This design was run with modified .lib files in place of the original ASAP7 PDK's. Gate delays, capacitances and power were changed (see the excerpt below), so these are not the results of the original ASAP7. The PDK's .lef, .gds and wire RC files are unchanged.

`src/rtl/uart_tx_frame.sv`:
```
// UART transmit engine: one byte per valid/ready handshake, sent LSB-first as
// start / 8 data / optional parity / 1-2 stop bits on a registered txd.
module uart_tx_frame #(
   parameter int unsigned BPS_T     = 433,
   parameter int unsigned PARITY    = 0,
   parameter int unsigned STOP_BITS = 1
) (
   input  logic       clk,
   input  logic       rst_n,
   input  logic       tx_valid,
   input  logic [7:0] tx_data,
   output logic       tx_ready,
   output logic       tx_done,
   output logic       txd
);

   typedef enum logic [2:0] {
      S_IDLE,
      S_START,
      S_DATA,
      S_PARITY,
      S_STOP
   } state_e;

   localparam logic [15:0] BPS_LIM = 16'(BPS_T);

   state_e      state_q,  state_d;
   logic [15:0] cnt_q,    cnt_d;
   logic [2:0]  idx_q,    idx_d;
   logic [7:0]  shift_q,  shift_d;
   logic        par_q,    par_d;
   logic        stop2_q,  stop2_d;
   logic        txd_q,    txd_d;
   logic        ready_q,  ready_d;
   logic        done_q,   done_d;

   logic bit_end;
   assign bit_end = (cnt_q == BPS_LIM);

   always_comb begin
      // NOTE: every next-state signal is defaulted first so no path through the
      // case statement leaves one unassigned, which would infer a latch.
      state_d = state_q;
      cnt_d   = cnt_q;
      idx_d   = idx_q;
      shift_d = shift_q;
      par_d   = par_q;
      stop2_d = stop2_q;
      txd_d   = txd_q;
      ready_d = ready_q;
      done_d  = 1'b0;

      if (state_q != S_IDLE) begin
         cnt_d = bit_end ? 16'd0 : cnt_q + 16'd1;
      end

      unique case (state_q)
         S_IDLE: begin
            cnt_d = 16'd0;
            if (tx_valid) begin
               shift_d = tx_data;
               par_d   = (PARITY == 1) ? ~^tx_data : ^tx_data;
               state_d = S_START;
               txd_d   = 1'b0;
               ready_d = 1'b0;
            end
         end
         S_START: begin
            if (bit_end) begin
               state_d = S_DATA;
               idx_d   = 3'd0;
               txd_d   = shift_q[0];
            end
         end
         S_DATA: begin
            if (bit_end) begin
               if (idx_q == 3'd7) begin
                  if (PARITY != 0) begin
                     state_d = S_PARITY;
                     txd_d   = par_q;
                  end else begin
                     state_d = S_STOP;
                     txd_d   = 1'b1;
                     stop2_d = 1'b0;
                  end
               end else begin
                  idx_d = idx_q + 3'd1;
                  txd_d = shift_q[idx_q + 3'd1];
               end
            end
         end
         S_PARITY: begin
            if (bit_end) begin
               state_d = S_STOP;
               txd_d   = 1'b1;
               stop2_d = 1'b0;
            end
         end
         S_STOP: begin
            if (bit_end) begin
               // A second stop period reuses the same counter; txd simply stays high.
               if (STOP_BITS == 2 && !stop2_q) begin
                  stop2_d = 1'b1;
               end else begin
                  state_d = S_IDLE;
                  idx_d   = 3'd0;
                  ready_d = 1'b1;
                  done_d  = 1'b1;
               end
            end
         end
         default: begin
            state_d = S_IDLE;
            txd_d   = 1'b1;
            ready_d = 1'b1;
         end
      endcase
   end

   always_ff @(posedge clk or negedge rst_n) begin
      if (!rst_n) begin
         state_q <= S_IDLE;
         cnt_q   <= 16'd0;
         idx_q   <= 3'd0;
         shift_q <= 8'd0;
         par_q   <= 1'b0;
         stop2_q <= 1'b0;
         txd_q   <= 1'b1;
         ready_q <= 1'b1;
         done_q  <= 1'b0;
      end else begin
         // NOTE: non-blocking assignments so every register updates from the
         // values sampled at this edge, independent of statement order.
         state_q <= state_d;
         cnt_q   <= cnt_d;
         idx_q   <= idx_d;
         shift_q <= shift_d;
         par_q   <= par_d;
         stop2_q <= stop2_d;
         txd_q   <= txd_d;
         ready_q <= ready_d;
         done_q  <= done_d;
      end
   end

   assign txd      = txd_q;
   assign tx_ready = ready_q;
   assign tx_done  = done_q;

endmodule

```
`config.mk`:
```
export PLATFORM = asap7
export DESIGN_NAME = uart_tx_frame
export DESIGN_NICKNAME = d
export VERILOG_FILES = /design/src/rtl/uart_tx_frame.sv
export SDC_FILE = /design/constraint.sdc
export NUM_CORES = 1
export LEC_CHECK = 0
export BUFFER_PORTS_ARGS = -buffer_cell BUFx2_ASAP7_75t_R
export CAP_MARGIN = 20
export CORE_MARGIN = 1.5
export CORE_UTILIZATION = 45
export CORNER = WC
export DETAILED_ROUTE_END_ITERATION = 6
export GPL_TIMING_DRIVEN = 0
export SYNTH_ARGS = -nofsm -noshare
export SYNTH_HDL_FRONTEND = slang
export SYNTH_SLANG_ARGS = --single-unit
export TNS_END_PERCENT = 30
export WC_NLDM_LIB_FILES = /design/modified/asap7sc7p5t_AO_RVT_SS_nldm_211120.lib /design/modified/asap7sc7p5t_INVBUF_RVT_SS_nldm_220122.lib /design/modified/asap7sc7p5t_OA_RVT_SS_nldm_211120.lib /design/modified/asap7sc7p5t_SIMPLE_RVT_SS_nldm_211120.lib /design/modified/asap7sc7p5t_SEQ_RVT_SS_nldm_220123.lib
```
`constraint.sdc`:
```
# times in ps, capacitances in fF
create_clock -name clk -period 1826 [get_ports clk]
set_input_delay 273.9 -clock clk [delete_from_list [all_inputs] [get_ports clk]]
set_output_delay 273.9 -clock clk [all_outputs]
set_load 5 [all_outputs]
```
`asap7_excerpts/config.mk`:
```
# Excerpt of asap7/config.mk
# A value set with ?= is a default, which the design's own settings replace.
export DONT_USE_CELLS          = *x1p*_ASAP7* *xp*_ASAP7*
export DONT_USE_CELLS          += SDF* ICG*
export MIN_ROUTING_LAYER       ?= M2
export MIN_CLK_ROUTING_LAYER   ?= M4
export MAX_ROUTING_LAYER       ?= M7
```
`asap7_excerpts/tech.lef`:
```
# Excerpt of asap7/lef/asap7_tech_1x_201209.lef
LAYER M2
  TYPE ROUTING ;
  DIRECTION HORIZONTAL ;
  WIDTH 0.018 ;
  PITCH 0.045 0.036 ;
END M2
LAYER M3
  TYPE ROUTING ;
  DIRECTION VERTICAL ;
  PITCH 0.036 ;
  WIDTH 0.018 ;
END M3
LAYER M4
  TYPE ROUTING ;
  DIRECTION HORIZONTAL ;
  PITCH 0.048 ;
  WIDTH 0.024 ;
END M4
LAYER M5
  TYPE ROUTING ;
  DIRECTION VERTICAL ;
  PITCH 0.048 ;
  WIDTH 0.024 ;
END M5
LAYER M6
  TYPE ROUTING ;
  DIRECTION HORIZONTAL ;
  PITCH 0.064 ;
  WIDTH 0.032 ;
END M6
LAYER M7
  TYPE ROUTING ;
  DIRECTION VERTICAL ;
  PITCH 0.064 ;
  WIDTH 0.032 ;
  TYPE ROUTING ;
  DIRECTION VERTICAL ;
END M7
# Excerpt of asap7/lef/asap7sc7p5t_28_R_1x_220121a.lef
SITE asap7sc7p5t
  CLASS CORE ;
  SIZE 0.054 BY 0.270 ;
END asap7sc7p5t
```
`asap7_excerpts/setRC.tcl`:
```
# Excerpt of asap7/setRC.tcl
# kohm/um and fF/um, for estimates until the routed wires are extracted.
set_layer_rc -layer M2 -resistance 4.62311E-02 -capacitance 1.84542E-01
set_layer_rc -layer M3 -resistance 3.63251E-02 -capacitance 1.53955E-01
set_layer_rc -layer M4 -resistance 2.03083E-02 -capacitance 1.89434E-01
set_layer_rc -layer M5 -resistance 1.93005E-02 -capacitance 1.71593E-01
set_layer_rc -layer M6 -resistance 1.18619E-02 -capacitance 1.76146E-01
set_layer_rc -layer M7 -resistance 1.25311E-02 -capacitance 1.47030E-01
set_wire_rc -signal -resistance 3.23151E-02 -capacitance 1.73323E-01
set_wire_rc -clock -resistance 5.13971E-02 -capacitance 1.44549E-01
```
`asap7_excerpts/modified/cells.lib`:
```
/* modified .lib (not the original values) */
/* An excerpt, not the whole library; the values are the modified ones that the flow read. Cells:
   for some kinds of gate, the type with the most total area after synthesis. Some cells of the
   worst setup path after layout are included. Delay tables are given for some arcs of that path,
   cut to the rows and columns near its slews and loads. Of an arc's conditions, only those that set
   its delay on the path are kept. The other tables are samples, cut to their first index points.
   All files have the units and conditions of the first. Everything else is left out. */
/* /design/modified/asap7sc7p5t_AO_RVT_SS_nldm_211120.lib (modified) */
library (asap7sc7p5t_AO_RVT_SS_nldm_211120) {
  delay_model : table_lookup;
  capacitive_load_unit (1,ff);
  leakage_power_unit : "1pW";
  time_unit : "1ps";
  voltage_unit : "1V";
  nom_voltage : 0.63;
  lu_table_template (delay_template_7x7_x1) {
    variable_1 : input_net_transition;
    variable_2 : total_output_net_capacitance;
  }
  cell (AO21x1_ASAP7_75t_R) {
    area : 0.08748;
    leakage_power () {
      value : 2744.38;
    }
    pin (Y) {
      direction : output;
      function : "(A1 * A2) + (B)";
      timing () {
        related_pin : "A1";
        timing_sense : positive_unate;
        timing_type : combinational;
        cell_rise (delay_template_7x7_x1) {
          index_1 ("5, 10, 20");
          index_2 ("0.72, 1.44, 2.88");
          values ( \
            "25.7569, 31.2378, 41.3358", \
            "27.075, 32.5591, 42.6556", \
            "29.6243, 35.0726, 45.1725" \
          );
        }
      }
    }
    pin (A1) {
      direction : input;
      capacitance : 0.725453;
    }
    pin (A2) {
      direction : input;
      capacitance : 0.744835;
    }
    pin (B) {
      direction : input;
      capacitance : 0.746089;
    }
  }
}
/* /design/modified/asap7sc7p5t_INVBUF_RVT_SS_nldm_220122.lib (modified) */
library (asap7sc7p5t_INVBUF_RVT_SS_nldm_211120) {
  lu_table_template (delay_template_7x7_x1) {
    variable_1 : input_net_transition;
    variable_2 : total_output_net_capacitance;
  }
  cell (BUFx2_ASAP7_75t_R) {
    area : 0.0729;
    leakage_power () {
      value : 3526.63;
    }
    pin (Y) {
      direction : output;
      function : "A";
      timing () {
        related_pin : "A";
        timing_sense : positive_unate;
        timing_type : combinational;
        cell_rise (delay_template_7x7_x1) {
          index_1 ("5, 10");
          index_2 ("1.44, 2.88");
          values ( \
            "28.3122, 34.4576", \
            "30.5129, 36.6857" \
          );
        }
      }
    }
    pin (A) {
      direction : input;
      capacitance : 0.51663;
    }
  }
  cell (INVx1_ASAP7_75t_R) {
    area : 0.04374;
    leakage_power () {
      value : 1244.6;
    }
    pin (Y) {
      direction : output;
      function : "!A";
      timing () {
        related_pin : "A";
        timing_sense : negative_unate;
        timing_type : combinational;
        cell_rise (delay_template_7x7_x1) {
          index_1 ("5, 10, 20");
          index_2 ("0.72, 1.44, 2.88");
          values ( \
            "14.7053, 21.6425, 35.3405", \
            "17.3241, 24.3091, 38.0228", \
            "22.5108, 29.6426, 43.3871" \
          );
        }
      }
    }
    pin (A) {
      direction : input;
      capacitance : 0.682944;
    }
  }
}
/* /design/modified/asap7sc7p5t_OA_RVT_SS_nldm_211120.lib (modified) */
library (asap7sc7p5t_OA_RVT_SS_nldm_211120) {
  lu_table_template (delay_template_7x7_x1) {
    variable_1 : input_net_transition;
    variable_2 : total_output_net_capacitance;
  }
  cell (OAI21x1_ASAP7_75t_R) {
    area : 0.11664;
    leakage_power () {
      value : 3799.33;
    }
    pin (Y) {
      direction : output;
      function : "(!A1 * !A2) + (!B)";
      timing () {
        related_pin : "A1";
        timing_sense : negative_unate;
        timing_type : combinational;
        cell_rise (delay_template_7x7_x1) {
          index_1 ("5, 10, 20");
          index_2 ("0.72, 1.44");
          values ( \
            "13.2986, 17.4137", \
            "14.5402, 18.6357", \
            "17.2026, 21.3084" \
          );
        }
      }
    }
    pin (A1) {
      direction : input;
      capacitance : 1.13106;
    }
    pin (A2) {
      direction : input;
      capacitance : 0.961804;
    }
    pin (B) {
      direction : input;
      capacitance : 1.28432;
    }
  }
}
/* /design/modified/asap7sc7p5t_SIMPLE_RVT_SS_nldm_211120.lib (modified) */
library (asap7sc7p5t_SIMPLE_RVT_SS_nldm_211120) {
  lu_table_template (delay_template_7x7_x1) {
    variable_1 : input_net_transition;
    variable_2 : total_output_net_capacitance;
  }
  power_lut_template (power_template_7x7_x1) {
    variable_1 : input_transition_time;
    variable_2 : total_output_net_capacitance;
  }
  cell (AND2x2_ASAP7_75t_R) {
    area : 0.08748;
    pin (Y) {
      direction : output;
      function : "(A * B)";
      timing () {
        related_pin : "B";
        timing_sense : positive_unate;
        timing_type : combinational;
        cell_rise (delay_template_7x7_x1) {
          index_1 ("5, 10, 20");
          index_2 ("1.44, 2.88");
          values ( \
            "22.6777, 27.2819", \
            "24.0102, 28.6127", \
            "26.6185, 31.2084" \
          );
        }
      }
    }
    pin (A) {
      direction : input;
      capacitance : 0.492246;
    }
    pin (B) {
      direction : input;
      capacitance : 0.539427;
    }
  }
  cell (AND3x1_ASAP7_75t_R) {
    area : 0.08748;
    leakage_power () {
      value : 1975.22;
    }
    pin (Y) {
      direction : output;
      function : "(A * B * C)";
      internal_power () {
        related_pin : "C";
        rise_power (power_template_7x7_x1) {
          index_1 ("5, 10, 20");
          index_2 ("0.72, 1.44");
          values ( \
            "0.0783479, 0.0812593", \
            "0.0764781, 0.0793249", \
            "0.0738736, 0.0765401" \
          );
        }
      }
    }
    pin (A) {
      direction : input;
      capacitance : 0.603535;
    }
    pin (B) {
      direction : input;
      capacitance : 0.562246;
    }
    pin (C) {
      direction : input;
      capacitance : 0.561377;
    }
  }
  cell (NAND2x1_ASAP7_75t_R) {
    area : 0.08748;
    leakage_power () {
      value : 1958.21;
    }
    pin (Y) {
      direction : output;
      function : "(!A) + (!B)";
      timing () {
        related_pin : "A";
        timing_sense : negative_unate;
        timing_type : combinational;
        cell_rise (delay_template_7x7_x1) {
          index_1 ("5, 10, 20");
          index_2 ("0.72, 1.44, 2.88");
          values ( \
            "19.4741, 25.6491, 37.7388", \
            "21.6132, 27.8412, 39.9811", \
            "26.2156, 32.4058, 44.5462" \
          );
        }
      }
      internal_power () {
        related_pin : "B";
        rise_power (power_template_7x7_x1) {
          index_1 ("5, 10");
          index_2 ("0.72, 1.44");
          values ( \
            "0.100642, 0.10379", \
            "0.0965088, 0.10045" \
          );
        }
      }
    }
    pin (A) {
      direction : input;
      capacitance : 1.05438;
    }
    pin (B) {
      direction : input;
      capacitance : 1.05387;
    }
  }
  cell (NOR2x1_ASAP7_75t_R) {
    area : 0.08748;
    leakage_power () {
      value : 1825.92;
    }
    pin (Y) {
      direction : output;
      function : "(!A * !B)";
      timing () {
        related_pin : "A";
        timing_sense : negative_unate;
        timing_type : combinational;
        cell_rise (delay_template_7x7_x1) {
          index_1 ("5, 10, 20");
          index_2 ("0.72, 1.44, 2.88");
          values ( \
            "14.0841, 18.7807, 28.0714", \
            "15.7326, 20.464, 29.7929", \
            "18.5862, 23.353, 32.7386" \
          );
        }
      }
    }
    pin (A) {
      direction : input;
      capacitance : 0.902597;
    }
    pin (B) {
      direction : input;
      capacitance : 0.917428;
    }
  }
  cell (OR3x1_ASAP7_75t_R) {
    area : 0.08748;
    leakage_power () {
      value : 1598.31;
    }
    pin (Y) {
      direction : output;
      function : "(A) + (B) + (C)";
    }
    pin (A) {
      direction : input;
      capacitance : 0.637048;
    }
    pin (B) {
      direction : input;
      capacitance : 0.592647;
    }
    pin (C) {
      direction : input;
      capacitance : 0.593252;
    }
  }
  cell (OR5x2_ASAP7_75t_R) {
    area : 0.13122;
    pin (Y) {
      direction : output;
      function : "(A) + (B) + (C) + (D) + (E)";
      timing () {
        related_pin : "E";
        timing_sense : positive_unate;
        timing_type : combinational;
        cell_fall (delay_template_7x7_x1) {
          index_1 ("20, 40, 80");
          index_2 ("2.88, 5.76");
          values ( \
            "146.9, 165.843", \
            "151.583, 170.472", \
            "159.252, 178.087" \
          );
        }
      }
    }
    pin (A) {
      direction : input;
      capacitance : 0.559558;
    }
    pin (B) {
      direction : input;
      capacitance : 0.501205;
    }
    pin (C) {
      direction : input;
      capacitance : 0.499288;
    }
    pin (D) {
      direction : input;
      capacitance : 0.502007;
    }
    pin (E) {
      direction : input;
      capacitance : 0.545804;
    }
  }
  cell (TIEHIx1_ASAP7_75t_R) {
    area : 0.04374;
    leakage_power () {
      value : 2.32475;
    }
    pin (H) {
      direction : output;
      function : "1";
    }
  }
  cell (XOR2x2_ASAP7_75t_R) {
    area : 0.16038;
    leakage_power () {
      value : 7998.42;
    }
    pin (Y) {
      direction : output;
      function : "(A * !B) + (!A * B)";
      timing () {
        related_pin : "B";
        timing_sense : negative_unate;
        timing_type : combinational;
        when : "A";
        cell_rise (delay_template_7x7_x1) {
          index_1 ("80, 160, 320");
          index_2 ("1.44, 2.88, 5.76");
          values ( \
            "64.9493, 70.4843, 80.0956", \
            "77.9772, 83.5749, 93.1693", \
            "95.7286, 101.322, 110.973" \
          );
        }
      }
    }
    pin (A) {
      direction : input;
      capacitance : 0.991288;
    }
    pin (B) {
      direction : input;
      capacitance : 1.05435;
    }
  }
}
/* /design/modified/asap7sc7p5t_SEQ_RVT_SS_nldm_220123.lib (modified) */
library (asap7sc7p5t_SEQ_RVT_SS_nldm_220123) {
  lu_table_template (delay_template_7x7) {
    variable_1 : input_net_transition;
    variable_2 : total_output_net_capacitance;
  }
  power_lut_template (passive_power_template_7x1) {
    variable_1 : input_transition_time;
  }
  cell (DFFASRHQNx1_ASAP7_75t_R) {
    area : 0.37908;
    leakage_power () {
      value : 5926.5;
    }
    pin (QN) {
      direction : output;
      function : "IQN";
      timing () {
        related_pin : "CLK";
        timing_sense : non_unate;
        timing_type : rising_edge;
        cell_fall (delay_template_7x7) {
          index_1 ("40, 80, 160");
          index_2 ("1.44, 2.88, 5.76");
          values ( \
            "94.9846, 108.203, 127.297", \
            "105.263, 118.482, 137.595", \
            "119.831, 133.046, 152.162" \
          );
        }
      }
    }
    pin (CLK) {
      direction : input;
      capacitance : 0.420963;
      internal_power () {
        when : "(!D * !RESETN * !SETN * !QN)";
        rise_power (passive_power_template_7x1) {
          index_1 ("5, 10, 20");
          values ( \
            "0.17406, 0.172771, 0.170729" \
          );
        }
      }
    }
    pin (D) {
      direction : input;
      capacitance : 0.511977;
    }
    pin (RESETN) {
      direction : input;
      capacitance : 0.682904;
    }
    pin (SETN) {
      direction : input;
      capacitance : 0.995618;
    }
    ff (IQN,IQNN) {
      clear : "!SETN";
      clocked_on : "CLK";
      next_state : "!D";
      preset : "!RESETN";
    }
  }
}
```
# results with the modified .lib
# --- Yosys cells after proc, flatten, opt, wreduce, memory -nomap -nowiden ---
# Cells that the tools add are included.
word_totals:
  inputBits: 11
  elab_cells: 61
  register_bits: 33
  out_inout_bits: 3
op_classes:
  bitwise: 2
  n_mux: 24
  n_reduce_logical: 11
  magnitude_cmp: 1
  n_addsub: 2
  n_eq_ne: 14
ops:
  columns: ["operator", "count"]
  rows:
  - ["$mux 16", 3]
  - ["$mux 3", 8]
  - ["$add 16x1->16 const B", 1]
  - ["$eq 16x9->1 const B", 1]
  - ["$pmux 3 s5", 1]
  - ["$ne 2x2->1 const B", 7]
  - ["$mux 1", 8]
  - ["$eq 3x2->1 const B", 2]
  - ["$eq 3x3->1 const B", 2]
  - ["$pmux 3 s2", 1]
  - ["$reduce_and 6->1", 1]
  - ["$pmux 1 s5", 1]
  - ["$reduce_and 5->1", 1]
  - ["$lt 3x4->1 const B", 1]
  - ["$reduce_and 4->1", 1]
  - ["$reduce_bool 2->1", 2]
  - ["$add 3x1->3 const B", 1]
  - ["$bmux 1 s3", 1]
  - ["$eq 3x1->1 const B", 1]
  - ["$logic_not 3->1", 1]
  - ["$pmux 1 s3", 1]
  - ["$reduce_and 3->1", 1]
  - ["$reduce_bool 3->1", 1]
  - ["$reduce_or 3->1", 1]
  - ["4 further kinds", 5]

# --- Depth between registers and ports, before layout ---
logic_depth:
  ltp_word: 6
  mapped_depth: 6
  mapped_depth_nobuf: 5

# --- Least setup slack after synthesis ---
# No wires, ideal clock.
synth_path:
  path_type: "register -> register"
  from: "reg cnt_q[2]"
  to: "reg cnt_q[15]"
  required_ps: 1816.0
  synth_period_minus_slack_ps: 629.0
  slack_ps: 1197.0
  path_buffers: 0
  path_stages_with_launch: 6
  setup_ps: 10.0
  t_arrival_ps: 619.0
  path_cell_list: "DFFASRHQNx1 OR5x2 OR3x2 OR5x1 OR3x1 AND3x2"
synth_via:
  elab_chain_len: 4
  word_cells_on_any_way: 5
  cone_classes: "add/sub: 1; eq/ne: 1; mux: 3"
synth_rtl:
  columns: ["element", "line_no", "text"]
  rows:
  - ["start: declaration", "28", "logic [15:0] cnt_q, cnt_d;"]
  - ["start signal: assignment", "135", "cnt_q <= cnt_d;"]
  - ["$add 16x1->16 or $eq 16x9->1 (tied branches)", "54, 38", null]
  - ["$mux 16 *", "54", "cnt_d = bit_end ? 16'd0 : cnt_q + 16'd1;"]
  - ["$mux 16 *", "53", "if (state_q != S_IDLE) begin"]
  - ["$mux 16 *", "57", "unique case (state_q)"]
  - ["net cnt_d[15]", "28", null]
# Mark *: on every way through the listed nets, which the timed path passes. The rest lies on a longest branch. The select of a mux whose other input is x is not followed.
# A chain may end at the register's enable or synchronous reset.

# --- Worst setup path after layout ---
layout_path:
  from: "reg cnt_q[2]"
  to: "reg cnt_q[14]"
# The elaborated chain is that of the path after synthesis.

# --- Use of the excerpt's cells after synthesis ---
synth_cell_usage:
  columns: ["cell", "count", "total_area_um2"]
  rows:
  - ["DFFASRHQNx1", 33, 12.510]
  - ["AND3x1", 20, 1.750]
  - ["NAND2x1", 16, 1.400]
  - ["AND2x2", 14, 1.225]
  - ["AO21x1", 14, 1.225]
  - ["NOR2x1", 11, 0.962]
  - ["OAI21x1", 7, 0.816]
  - ["INVx1", 15, 0.656]
  - ["OR3x1", 7, 0.612]
  - ["BUFx2", 7, 0.510]
  - ["XOR2x2", 3, 0.481]
  - ["OR5x2", 1, 0.131]
  - ["TIEHIx1", 1, 0.044]
  - ["other types (18)", 30, 3.674]
  - ["total", 179, 25.996]

# --- Cell delays on the worst setup path of the routed design ---
# Extracted parasitics: loads include the wires, and delays are computed at the effective capacitance, not at the whole load.
layout_path_start:
  path_type: "register -> register"
  launch_clk_at_ps: 88.2
layout_arcs:
  columns: ["cell", "arc", "edge_in_out", "input_wire_delay_ps", "input_slew_ps", "fanout", "load_fF", "cell_delay_ps", "out_arrival_ps"]
  rows:
  - ["DFFASRHQNx1", "CLK to QN", "rise to fall", 0.0, 52.1, 4, 3.50, 115.2, 203.4]
  - ["OR5x2", "E to Y", "fall to fall", 0.6, 62.9, 5, 4.03, 163.2, 367.2]
  - ["OR3x2", "B to Y", "fall to fall", 0.7, 72.7, 5, 4.08, 117.5, 485.3]
  - ["OR5x1", "E to Y", "fall to fall", 0.6, 57.8, 4, 3.53, 152.0, 637.8]
  - ["XOR2x2", "B to Y", "fall to rise", 0.3, 85.5, 1, 0.57, 62.5, 700.7]
  - ["AND2x2", "B to Y", "rise to rise", 0.0, 14.8, 1, 0.73, 23.0, 723.7]
layout_path_end:
  t_arrival_ps: 723.8
  required_ps: 1891.0
  slack_ps: 1167.2

# results with the modified .lib
==> impl_metrics.env <==
export IMPL_status="completed"
export IMPL_tns_ps=0
export IMPL_multi_input_area_um2=12.3
export IMPL_cts_hold_buf=0
export IMPL_cts_setup_buffers=0
export IMPL_core_rowCount=27
export IMPL_die_w_um=10.6
export IMPL_maxCapViolations=0
export IMPL_start_util_pct=47.2
export IMPL_avgSynthCellArea_um2=0.145
export IMPL_area_growth_pct=18.1
export IMPL_syn_inst=179
export IMPL_drcViolationCount=0
export IMPL_grt_pass1_vias=1564
export IMPL_cts_tree="built"
export IMPL_slew_violations=0
export IMPL_htreeDepth=2
export IMPL_grt_util_all_layers_pct=4.93
export IMPL_die_area_um2=112
export IMPL_clock_tree_root_cell="BUFx2"
export IMPL_yosysWarningCount=1
export IMPL_insertion_delay_ps=89
export IMPL_synth_top_area_share_pct=48.1
export IMPL_switching_power_mw=0.0132
export IMPL_pwr_density_cell_nw_per_um2=1210
export IMPL_cts_buffer_depth=2
export IMPL_grt_max_degree=34
export IMPL_dr_pass1_iters=4
export IMPL_antenna_diode_count=0
export IMPL_clk_pin_slew_worst_paths_ps=55
export IMPL_critPathMaxFanout=5
export IMPL_synth_top_area_cell="DFFASRHQNx1"
export IMPL_setup_viol_count_final=0
export IMPL_cp_start_kind="register"
export IMPL_drt_iter0_drc=34
export IMPL_period_minus_slack_ps=659
export IMPL_netSwitchingFraction_pct=35.7
export IMPL_worst_hold_path_type="register to register"
export IMPL_fmax_mhz=1520
export IMPL_dpl_hpwl_um=320
export IMPL_crit_type="register to register"
export IMPL_ys_flop_type="DFFASRHQNx1"
export IMPL_pwr_share_comb_pct=29.6
export IMPL_synth_seq_area_share_pct=48.1
export IMPL_skew_ps=8.30
export IMPL_grt_pass1_wl_um=711
export IMPL_ys_ff_latch=33
export IMPL_cts_num_sinks=33
export IMPL_fillers=306
export IMPL_drive_gt1_share_pct=27.6
export IMPL_p_total_mw=0.0370
export IMPL_vias_per_cell=6.02
export IMPL_place_congestion=0.541
export IMPL_p_leak_nw=491
export IMPL_synth_area_um2=26.0
export IMPL_worst_ep_arrival_time_ps=724
export IMPL_synthTopCellsByCount="33 x DFFASRHQNx1, 20 x AND3x1, 16 x NAND2x1, 15 x INVx1"
export IMPL_yosysMostFrequentCell="DFFASRHQNx1"
export IMPL_cts_buffers_inserted=5
export IMPL_die_h_um=10.6
export IMPL_synthTopCellsByArea="DFFASRHQNx1 48%, AND3x1 6.7%, NAND2x1 5.4%, AND2x2 4.7%, AO21x1 4.7%"
export IMPL_rsz0062_at_grt="no"
export IMPL_grt_overflow=0
export IMPL_relSlewSlack_pct=21.4
export IMPL_p_int_mw=0.0233
export IMPL_end_kind="register"
export IMPL_clockPowerShare_pct=26.9
export IMPL_vdd_ir_drop_max_mv=0.282
export IMPL_wl_per_cell_um=1.51
export IMPL_synth_cell_type_count=31
export IMPL_nets=242
export IMPL_crit_required_ps=1891
export IMPL_ff_latch_area_um2=12.5
export IMPL_io_pins=14
export IMPL_ant_nets=0
export IMPL_hold_viol=0
export IMPL_p_seq_share_pct=43.5
export IMPL_drt_total_wl_um=433
export IMPL_tightest_slew_ps=252
export IMPL_port_buffers=13
export IMPL_core_area_um2=55.1
export IMPL_ys_async_sr_fraction_pct=100
export IMPL_postCtsResizedCells=0
export IMPL_period_share_pct=36.1
export IMPL_vias=1721
## final timing paths
kind	cells after the start	from	endpoint	slack (ps)
max in group asynchronous	1	rst_n	txd$_DFFE_PN1P_	1489
min in group asynchronous	1	rst_n	state_q[2]$_DFFE_PN0P_	235
hold / removal	2	cnt_q[13]$_DFF_PN0_	cnt_q[13]$_DFF_PN0_	97
setup reg to reg	5	cnt_q[2]$_DFF_PN0_	cnt_q[14]$_DFF_PN0_	1167
hold reg to reg	2	cnt_q[13]$_DFF_PN0_	cnt_q[13]$_DFF_PN0_	97
setup / recovery	5	cnt_q[2]$_DFF_PN0_	cnt_q[14]$_DFF_PN0_	1167
## cells by family after synthesis
family / count (synthesis) / share of synthesized area [%]
compound gates: 35 / 15.1
xor+xnor: 4 / 2.47
buf+inv: 22 / 4.49
flops: 33 / 48.1
other cells: 1 / 0.168
simple gates: 84 / 29.6
## per-stage QoR
step	cell area, um^2	setup WS [ps]	std cells	utilization, %	hold WS (ps)
2_1_floorplan	27.4	1197	211	-	92.2
3_3_place_gp	29.9	1176	278	54.3	96.3
3_5_place_dp	29.9	1175	278	54.3	98.1
4_1_cts	30.7	1169	286	55.7	96.9
5_1_grt	30.7	1156	286	55.7	101
6_report	30.7	1167	286	55.7	96.9
## per-layer routing
layer  global-route usage [%]  vias to the layer above  routed length (um)
M1                          -                      677                   -
M2                       11.0                      965                 182
M3                       9.50                       68                 200
M4                       2.31                       11                  39
M5                       1.27                        0                   9
M6                          0                        0                   0
M7                          0                        -                   0
## cell type report
| class | instances | share of cell area, % |
|---|---|---|
| flip-flops and latches | 33 | 40.8 |
| multi-input cells | 123 | 40.0 |
| well taps | 54 | 5.13 |
| tie cells | 33 | 4.70 |
| repair buffers | 13 | 3.09 |
| clock buffers | 7 | 2.33 |
| inverters | 15 | 2.14 |
| plain buffers | 7 | 1.66 |
| clock inverters | 1 | 0.190 |
## registers in the layout, indices dropped and copies added (netlist names)
register / flops
cnt_q: 16
idx_q: 3
txd: 1
tx_done: 1
state_q: 3
shift_q: 8
tx_ready: 1
## worst max-delay path, stage by stage (launching register included)
cell         delay, ps
DFFASRHQNx1        115
OR5x2              163
OR3x2              117
OR5x1              152
XOR2x2              63
AND2x2              23
## power groups by stage
stage                     Sequential, mW  Clock (mW)  Combinational (mW)
after floorplan                   0.0160           0             0.00955
after global placement            0.0163           0              0.0108
after detailed placement          0.0164           0              0.0110
after CTS                         0.0161      0.0102              0.0110
after global routing              0.0164      0.0107              0.0115
final                             0.0161     0.00996              0.0110
## cells in the final DEF, fill, tap and decap left out, types with 3 or more instances in the layout
master,netlist,routed
NAND2x1,16,16
NOR2x1,11,11
AND2x2,14,14
AO21x1,14,14
OA21x2,5,5
XOR2x2,3,3
TIEHIx1,1,33
AND4x1,5,5
OR3x1,7,7
DFFASRHQNx1,33,33
BUFx2,7,25
INVx1,15,15
AND3x1,20,20
OAI21x1,7,7
Power figures use the tool's default switching activity.
